$ cat src/rtl/clk_mon.sv
// Measures the period of a slow, asynchronous test clock in i_clk_50M cycles and
// reports each period, an in-range flag, a running measurement count and clock loss.
module clk_mon #(
    parameter int CNT_W   = 20,
    parameter int P_MIN   = 49950,
    parameter int P_MAX   = 50050,
    parameter int TIMEOUT = 100000
) (
    input  logic             i_clk_50M,
    input  logic             i_rst_n,
    input  logic             i_en,
    input  logic             i_clk_test,
    output logic [CNT_W-1:0] o_period,
    output logic             o_valid,
    output logic             o_in_range,
    output logic             o_lost,
    output logic [15:0]      o_meas_cnt,
    output logic [1:0]       o_state
);

    typedef enum logic [1:0] {
        IDLE = 2'd0,
        ARM  = 2'd1,
        MEAS = 2'd2,
        LOST = 2'd3
    } state_t;

    // Limits are compared in 32 bits so CNT_W may be anything up to 32.
    localparam logic [31:0] P_MIN_U   = 32'(P_MIN);
    localparam logic [31:0] P_MAX_U   = 32'(P_MAX);
    localparam logic [31:0] TIMEOUT_U = 32'(TIMEOUT);
    localparam logic [CNT_W-1:0] CNT_ONE = CNT_W'(1);
    localparam logic [CNT_W-1:0] CNT_MAX = '1;

    state_t            state;
    logic [CNT_W-1:0]  cnt;
    logic [31:0]       cnt_ext;
    logic              sync1, sync2, sync3;
    logic              test_rise;
    logic              in_rng;

    assign test_rise = sync2 & ~sync3;
    assign cnt_ext   = 32'(cnt);
    assign in_rng    = (cnt_ext >= P_MIN_U) && (cnt_ext <= P_MAX_U);
    assign o_state   = state;

    always_ff @(posedge i_clk_50M or negedge i_rst_n) begin
        if (!i_rst_n) begin
            state      <= IDLE;
            sync1      <= 1'b0;
            sync2      <= 1'b0;
            sync3      <= 1'b0;
            cnt        <= '0;
            o_period   <= '0;
            o_valid    <= 1'b0;
            o_in_range <= 1'b0;
            o_lost     <= 1'b0;
            o_meas_cnt <= '0;
        end else begin
            sync1   <= i_clk_test;
            sync2   <= sync1;
            sync3   <= sync2;
            o_valid <= 1'b0;
            // Disable overrides everything, including an edge in the same cycle.
            if (!i_en) begin
                state  <= IDLE;
                cnt    <= '0;
                o_lost <= 1'b0;
            end else begin
                case (state)
                    IDLE: begin
                        cnt   <= '0;
                        state <= ARM;
                    end
                    ARM: begin
                        if (test_rise) begin
                            cnt   <= CNT_ONE;
                            state <= MEAS;
                        end
                    end
                    MEAS: begin
                        if (test_rise) begin
                            o_period   <= cnt;
                            o_valid    <= 1'b1;
                            o_in_range <= in_rng;
                            o_meas_cnt <= o_meas_cnt + 16'd1;
                            cnt        <= CNT_ONE;
                        end else if (cnt_ext >= TIMEOUT_U) begin
                            state  <= LOST;
                            o_lost <= 1'b1;
                        end else if (cnt != CNT_MAX) begin
                            cnt <= cnt + CNT_ONE;
                        end
                    end
                    LOST: begin
                        // Restart timing; the next full period yields the first strobe.
                        if (test_rise) begin
                            o_lost <= 1'b0;
                            cnt    <= CNT_ONE;
                            state  <= MEAS;
                        end
                    end
                    default: state <= IDLE;
                endcase
            end
        end
    end

endmodule

$ cat config.mk
export PLATFORM = ihp-sg13g2
export DESIGN_NAME = clk_mon
export DESIGN_NICKNAME = d
export VERILOG_FILES = /design/src/rtl/clk_mon.sv
export SDC_FILE = /design/constraint.sdc
export NUM_CORES = 1
export LEC_CHECK = 0
export BUFFER_PORTS_ARGS = -buffer_cell sg13g2_buf_2
export CELL_PAD_IN_SITES_DETAIL_PLACEMENT = 0
export CELL_PAD_IN_SITES_GLOBAL_PLACEMENT = 1
export CORE_MARGIN = 20
export CORE_UTILIZATION = 51
export CTS_BUF_LIST = sg13g2_buf_8
export DETAILED_ROUTE_END_ITERATION = 8
export PLACE_DENSITY_LB_ADDON = 0.1
export SLEW_MARGIN = 20
export SYNTH_ARGS = -nofsm -noshare
export SYNTH_HDL_FRONTEND = slang
export SYNTH_SLANG_ARGS = --single-unit
$ cat constraint.sdc
create_clock -name i_clk_50M -period 3.6 [get_ports i_clk_50M]
set_input_delay 0.54 -clock i_clk_50M [delete_from_list [all_inputs] [get_ports i_clk_50M]]
set_output_delay 0.54 -clock i_clk_50M [all_outputs]
set_load 0.05 [all_outputs]
==> out/results.tsv, run 1 <==
stage	metric	value	unit
worst_setup_path	startpoint_type	input pin	
run_status	violations	max-fanout violations	
clocking	htreeDepth	4	
worst_setup_path	crit_type	in -> reg	
synthesis	synthFlopType	dfrbpq_1	
hold_path	worstHoldStart	sync1	
clocking	clk_pin_slew	0.03	ns
worst_setup_path	critPathCaptureType	flip-flop	
cells_and_area	seqCellArea	0.00314	mm²
worst_setup_path	cp.required	3.70	ns
worst_setup_path	worstPathArrival	1.81	ns
routing	dr.pass1.iters	4	
die	rows	26	
sta	fmax	586	MHz
clocking	cts.sinks	64	
clocking	cts_resized	0	
global_route	grt_pass1_wl	14.6	mm
synthesis	ys_types	27	
synthesis	synth-seq-area-share	57.3	%
die	initial_core_util	53.9	%
sta	drv_fanout	1	
sta	finalWorstSetupSlack	1.89	ns
routing	totalWireLength	9.23	mm
sta	slew-limit-headroom	82.9	%
power_and_ir_drop	ir_worst_vdd	2.07	mV
worst_setup_path	cp_max_fo	8	
global_route	grt_max_degree	17	
hold_path	min_path_type	reg -> reg	
routing	wl_per_cell	26.1	µm
synthesis	synth_most_common_cell	dfrbpq_1	
synthesis	syn_area_per_cell	19.2	µm²
synthesis	synth_area_leaders	dfrbpq_1 57%, mux2_1 9.0%, nand4_1 3.0%, nor2_1 2.8%, a21oi_1 2.7%	
die	coreArea	0.0101	mm²
synthesis	synthTopCellsByCount	64 x dfrbpq_1, 27 x mux2_1, 21 x nor2_1	
routing	drc	0	
cells_and_area	nNetsFinal	359	
power_and_ir_drop	power_density	252	mW/mm²
clocking	cts_tree	built	
worst_setup_path	startpoint	i_en	
synthesis	syn_area	0.00547	mm²
clocking	clk_latency	0.23	ns
power_and_ir_drop	leakagePower	273	nW
sta	rsz0062_at_grt	false	
place	portBuffers	44	
clocking	cts_inserted_buffers	17	
worst_setup_path	r2r_start	o_state[1]	
place	place_ws	1.65	ns
clocking	ctsHoldBuffers	0	
sta	hold_violations	0	
sta	setup_viol	0	
synthesis	synth_cells	285	
cells_and_area	drive_gt1_share	17.6	%
die	die_y	144	µm
routing	drtIter0Drc	117	
synthesis	synth_largest_area_cell	dfrbpq_1	
power_and_ir_drop	power.total	1.59	mW
synthesis	yosys.area.top_type_share	57.3	%
die	io_pins	45	
place	dp.final_hpwl	6.97	mm
synthesis	syn_nets	289	
place	gp_congestion	0.481	
die	taps	0	
sta	worst_slew_pin_slew	0.430	ns
clocking	cts_buffer_depth	2	
run	max_cap_violations	0	
sta	drv_slew	0	
routing	vias_per_cell	6.21	
sta	min_period_over_period	47.4	%
sta	setup_tns	0	ns
routing	num_vias	2193	
cells_and_area	fill_cells	512	
cells_and_area	multi_input_area	0.00214	mm²
routing	postRouteAntennaNets	0	
global_route	grt_usage	6.58	%
global_route	grt_pass1_vias	2323	
die	die_x	144	µm
global_route	grt_antenna_before_repair	0	
global_route	overflow	0	
synthesis	yosysWarnings	1	
synthesis	ys_ff_latch	64	
run_status	status	complete, but fails checks	
die	dieArea	0.0206	mm²
sta	period_needed	1.71	ns
clocking	cts_root_buffer	buf_8	
cells_and_area	area_growth	15.3	%
sta	skew	0.00798	ns
cells_and_area	num_antenna_cells	0	
clocking	cts_setup_buffers	0	
[where the power goes]
part | total (mW) | switching, mW | internal (mW)
logic | 0.0750 | 0.0527 | 0.0223
clock network | 0.526 | 0.184 | 0.342
registers | 0.987 | 0.00981 | 0.977
total | 1.59 | 0.246 | 1.34
[layout make-up]
type | instances | area share [%]
multi-input cells | 193 | 34.0
inverters | 16 | 1.38
clock buffers | 17 | 6.36
flip-flops and latches | 64 | 49.7
repair buffers | 63 | 8.52
[final timing paths]
kind,end,slack [ns],cells after the start
setup reg to reg,o_period[4],2.02,4
min in group asynchronous,o_meas_cnt[12],0.52,1
max in group asynchronous,cnt[9],2.18,5
hold / removal,sync2,0.19,0
hold reg to reg,sync2,0.19,0
setup / recovery,o_period[4],1.89,5
[placed cells by master, fill, tap and decap left out]
cell type and n:
a22oi_1 1, and2_1 13, or3_1 3, nand4_1 15
nor3_2 1, a21o_1 3, xnor2_1 10, a21oi_1 16
inv_1 16, nand3_1 16, buf_8 17, o21ai_1 12
nand2b_1 4, nand2_1 11, nor3_1 12, and4_1 2
nand3b_1 7, dfrbpq_1 64, nor4_1 7, nor2_1 21
and3_1 2, mux2_1 27, or4_1 1, xor2_1 6
buf_1 19, buf_2 44, or2_1 2, nor2b_1 1
[state kept, by name, summed over array words and instances, names as in the netlist]
name / count
o_lost: 1
o_state: 2
sync3: 1
o_meas_cnt: 16
o_valid: 1
o_period: 20
sync1: 1
cnt: 20
sync2: 1
o_in_range: 1
[critical path, cell delays in order]
cell and delay, ns:
buf_2 0.10, nand3b_1 0.25, nor2_1 0.43, buf_1 0.29, mux2_1 0.21
[stage by stage]
step	utilization (%)	instances	hold slack (ns)	area (µm²)
6_report	62.2	353	0.194	6310
5_1_grt	62.2	353	0.203	6310
4_1_cts	62.2	353	0.196	6310
3_5_place_dp	58.2	336	0.189	5900
3_3_place_gp	58.2	336	0.187	5900
2_1_floorplan	-	285	0.184	5470
[routing by layer]
layer	routed length, µm	GRT usage (%)
Metal5	0	0
Metal4	200	0
Metal2	4890	16.0
Metal3	4130	10.8
[cells by family after synthesis]
| kind of cell | synth area share (%) |
|---|---|
| AOI/OAI and AO/OA | 5.54 |
| xor gates and xnor gates | 4.25 |
| buffers and inverters | 3.48 |
| DFF | 57.3 |
| muxes | 8.96 |
| and+or+nand+nor | 20.5 |
(Power assumes the default switching activity.)
==> inputs of run 2 (changes only) <==
--- a/config.mk
+++ b/config.mk
@@ -9,7 +9,7 @@
 export CELL_PAD_IN_SITES_DETAIL_PLACEMENT = 0
 export CELL_PAD_IN_SITES_GLOBAL_PLACEMENT = 1
 export CORE_MARGIN = 20
-export CORE_UTILIZATION = 51
+export CORE_UTILIZATION = 48
 export CTS_BUF_LIST = sg13g2_buf_8
 export DETAILED_ROUTE_END_ITERATION = 8
 export PLACE_DENSITY_LB_ADDON = 0.1
==> constraint.sdc (replaced) <==
create_clock -name i_clk_50M -period 1.7 [get_ports i_clk_50M]
set_input_delay 0.255 -clock i_clk_50M [delete_from_list [all_inputs] [get_ports i_clk_50M]]
set_output_delay 0.255 -clock i_clk_50M [all_outputs]
set_load 0.05 [all_outputs]
==> out/results.tsv, run 2 (synthesis gave the netlist of run 1 again) <==
stage	metric	value	unit
die	rows	27	
cells_and_area	layout_commonest_cell	dfrbpq_1	
run_status	violations	max-fanout violations	
clocking	cts_buffer_depth	2	
global_route	overflow	0	
cells_and_area	seqCellArea	0.00314	mm²
die	die_x	147	µm
die	dieArea	0.0215	mm²
routing	postRouteAntennaNets	0	
sta	skew	0.00392	ns
die	coreArea	0.0109	mm²
sta	setup_viol	0	
die	die_y	147	µm
global_route	grt_max_degree	17	
worst_setup_path	startpoint_type	flip-flop	
sta	rsz0062_at_grt	false	
routing	drtIter0Drc	100	
place	gp_congestion	0.490	
run	max_cap_violations	0	
worst_setup_path	crit_type	reg -> reg	
cells_and_area	final_core_util	59.0	%
clocking	ctsHoldBuffers	0	
global_route	grt_pass1_wl	15.3	mm
place	placedCellCount	351	
sta	setup_tns	0	ns
worst_setup_path	cp.required	1.81	ns
run_status	status	complete, but fails checks	
cells_and_area	fill_cells	567	
hold_path	min_path_type	in -> reg	
clocking	clk_latency	0.22	ns
routing	wl_metal2	5.03	mm
power_and_ir_drop	leakagePower	315	nW
sta	drv_fanout	1	
power_and_ir_drop	power_density	528	mW/mm²
clocking	clk_pin_slew	0.03	ns
routing	totalWireLength	9.54	mm
clocking	cts_resized	0	
cells_and_area	instances_no_fill	368	
global_route	grt_usage	6.32	%
sta	drv_slew	0	
routing	drc	0	
cells_and_area	nNetsFinal	374	
clocking	cts_root_buffer	buf_8	
cells_and_area	area_growth	17.3	%
cells_and_area	final_cell_mix	64 x dfrbpq_1, 47 x buf_2, 31 x buf_1, 27 x mux2_1, 21 x nor2_1	
worst_setup_path	cp_max_fo	7	
clocking	cts.sinks	64	
power_and_ir_drop	ir_worst_vdd	4.43	mV
clocking	htreeDepth	4	
sta	period_needed	1.40	ns
hold_path	whs_path_depth	1	
routing	num_vias	2253	
routing	dr_wl_metal4	120	µm
place	dp.final_hpwl	7.28	mm
worst_setup_path	critPathCaptureType	flip-flop	
clocking	cts_inserted_buffers	17	
global_route	grt_antenna_before_repair	0	
sta	slew-limit-headroom	87.6	%
worst_setup_path	worstPathArrival	1.51	ns
sta	hold_violations	0	
sta	min_period_over_period	82.3	%
cells_and_area	drive_gt1_share	17.7	%
routing	wl_per_cell	25.9	µm
global_route	grt_pass1_vias	2392	
routing	wl_metal3	4.39	mm
cells_and_area	num_antenna_cells	0	
cells_and_area	reg_top3	cnt (20), o_period (20), o_meas_cnt (16)	
die	initial_core_util	50.3	%
routing	vias_per_cell	6.12	
place	portBuffers	44	
worst_setup_path	reg2reg_depth	6	
clocking	cts_tree	built	
cells_and_area	multi_input_area	0.00214	mm²
clocking	cts_setup_buffers	0	
die	io_pins	45	
routing	dr.pass1.iters	4	
sta	fmax	715	MHz
power_and_ir_drop	power.total	3.39	mW
die	taps	0	
sta	worst_slew_pin_slew	0.311	ns
[run 2: final timing paths]
| path | slack, ns | startpoint | end |
|---|---|---|---|
| min | 0.12 | i_clk_test | sync1 |
| min in group asynchronous | 0.22 | i_rst_n | o_state[1] |
| max in group asynchronous | 0.97 | i_rst_n | cnt[19] |
| min reg2reg | 0.19 | sync1 | sync2 |
| max | 0.30 | cnt[11] | cnt[11] |
| max reg2reg | 0.30 | cnt[11] | cnt[11] |
[run 2: where the power goes]
part	total, mW	switching, mW	internal (mW)
clock network	1.13	0.406	0.725
registers	2.09	0.0216	2.07
logic	0.166	0.115	0.0508
[run 2: critical path, cell delays in order, from the launching register on]
cell and delay (ns):
dfrbpq_1 0.22, nor3_1 0.17, and2_1 0.18, a21oi_1 0.22, buf_2 0.16, nor3_1 0.15, mux2_1 0.18
[run 2: area by class of cell]
cell class                      count  area share [%]
Sequential cell                    64            48.8
Clock buffer                       17            6.25
Inverter                           16            1.36
Multi-Input combinational cell    193            33.4
Timing Repair Buffer               78            10.1
[run 2: per-stage QoR]
stage	hold WS (ns)	cell area, µm²	worst slack, ns
6_report	0.120	6420	0.301
4_1_cts	0.108	6420	0.304
3_3_place_gp	0.184	6020	0.263
2_1_floorplan	0.184	5470	0.211
5_1_grt	0.104	6420	0.188
3_5_place_dp	0.184	6020	0.225
[run 2: metal layers]
layer | share of wire, % | global-route usage (%) | vias to the layer above
Metal5 | 0 | 0 | -
Metal4 | 1.3 | 0 | 0
Metal3 | 46 | 10.4 | 26
Metal2 | 53 | 15.5 | 1002
Metal1 | - | - | 1225
==> inputs of run 3 (changes only) <==
==> constraint.sdc (replaced) <==
create_clock -name i_clk_50M -period 1.35 [get_ports i_clk_50M]
set_input_delay 0.2025 -clock i_clk_50M [delete_from_list [all_inputs] [get_ports i_clk_50M]]
set_output_delay 0.2025 -clock i_clk_50M [all_outputs]
set_load 0.05 [all_outputs]
==> out/results.tsv, run 3 (synthesis gave the netlist of run 1 again) <==
stage	metric	value	unit
die	coreArea	0.0109	mm²
clocking	cts_resized	0	
place	portBuffers	44	
global_route	grt_max_degree	17	
routing	dr.pass1.iters	4	
global_route	metal3_usage	10.6	%
worst_setup_path	critPathCaptureType	flip-flop	
sta	fmax	787	MHz
global_route	grt_pass1_wl	15.6	mm
cells_and_area	nNetsFinal	391	
sta	slew-limit-headroom	89.6	%
clocking	ctsHoldBuffers	0	
worst_setup_path	cp_top_family	simple AND/OR/NAND/NOR gates	
worst_setup_path	crit_buf_inv	2	
sta	drv_fanout	1	
cells_and_area	final_cell_mix	62 x dfrbpq_1, 50 x buf_2, 41 x buf_1, 30 x inv_1, 27 x mux2_1	
sta	setup_viol	0	
power_and_ir_drop	power_density	654	mW/mm²
worst_setup_path	crit_type	reg -> reg	
routing	drc	0	
worst_setup_path	max_stage_delay	0.19	ns
cells_and_area	drive_gt1_share	18.5	%
die	die_y	147	µm
sta	period_needed	1.27	ns
sta	whs	0.0670	ns
worst_setup_path	cp_cell_sequence	nor3_1 -> and2_1 -> buf_1 -> a21o_1 -> buf_1 -> nand3_1 -> mux2_1	
global_route	grtUsagemetal2	16.1	%
die	rows	27	
routing	drtIter0Drc	81	
place	dp.final_hpwl	7.64	mm
clocking	clk_latency	0.23	ns
routing	vias_per_cell	6.07	
cells_and_area	area_growth	22.2	%
routing	num_vias	2421	
run_status	status	complete, but fails checks	
hold_path	min_path_type	in -> reg	
sta	hold_violations	0	
clocking	cts_root_buffer	buf_8	
worst_setup_path	slowest_stage	dfrbpq_1	
die	initial_core_util	50.3	%
clocking	cts_inserted_buffers	17	
sta	rsz0062_at_grt	false	
worst_setup_path	path_common_cell	buf_1	
clocking	cts_tree	built	
worst_setup_path	worstPathArrival	1.38	ns
die	die_x	147	µm
clocking	htreeDepth	4	
power_and_ir_drop	power.total	4.37	mW
clocking	cts_buffer_depth	2	
global_route	grt_pass1_vias	2500	
place	gp_congestion	0.488	
cells_and_area	num_antenna_cells	0	
run	max_cap_violations	0	
sta	drv_slew	0	
global_route	use_metal4	0	%
sta	worst_slew_pin_slew	0.261	ns
global_route	grt-busiest-layer	Metal2	
power_and_ir_drop	leakagePower	299	nW
clocking	cts_setup_buffers	0	
die	io_pins	45	
cells_and_area	layout_commonest_cell	dfrbpq_1	
global_route	grt_usage	6.52	%
sta	skew	0.00391	ns
sta	min_period_over_period	94.1	%
die	taps	0	
run_status	violations	max-fanout violations	
worst_setup_path	cp.required	1.46	ns
routing	postRouteAntennaNets	0	
routing	wl_per_cell	25.0	µm
clocking	cts.sinks	64	
global_route	grt_antenna_before_repair	0	
clocking	clk_pin_slew	0.03	ns
global_route	overflow	0	
power_and_ir_drop	ir_worst_vdd	9.25	mV
routing	totalWireLength	9.97	mm
cells_and_area	reg_top3	cnt (20), o_period (20), o_meas_cnt (16)	
die	dieArea	0.0215	mm²
worst_setup_path	startpoint_type	flip-flop	
worst_setup_path	cp_max_fo	4	
-- run 3: stage by stage --
stage               instance area (µm²)  instances  setup slack [ns]  TNS (ns)  utilization (%)
finish                             6680        399            0.0801         0             61.5
global route                       6680        399          0.000423         0             61.5
CTS                                6680        399            0.0934         0             61.5
detailed placement                 6210        368            0.0459         0             57.1
global placement                   6210        368            0.0495         0             57.1
floorplan                          5480        285           -0.0291   -0.0572                -
-- run 3: where the power goes --
| part | internal, mW | switching [mW] |
|---|---|---|
| Combinational | 0.0735 | 0.148 |
| Sequential | 2.61 | 0.0231 |
| Clock | 0.945 | 0.573 |
-- run 3: cell type report --
class	instances	area, µm²
Clock buffer	17	401
Clock inverter	14	76.2
Fill cell	569	4190
Inverter	16	87.1
Multi-Input combinational cell	193	2140
Sequential cell	64	3140
Timing Repair Buffer	95	836
-- run 3: path summary, 6_finish.rpt --
| path | to | depth (start not counted) | from | slack (ns) |
|---|---|---|---|---|
| max in group asynchronous | o_period[12] | 3 | i_rst_n | 0.73 |
| min reg2reg | sync2 | 0 | sync1 | 0.19 |
| min | sync1 | 1 | i_clk_test | 0.07 |
| max reg2reg | cnt[1] | 7 | cnt[11] | 0.08 |
| min in group asynchronous | o_meas_cnt[8] | 1 | i_rst_n | 0.22 |
| max | cnt[1] | 7 | cnt[11] | 0.08 |
-- run 3: layer usage --
layer	vias to the layer above	wire length, µm
Metal1	1272	-
Metal2	1110	5270
Metal3	37	4550
Metal4	2	144
Metal5	-	5
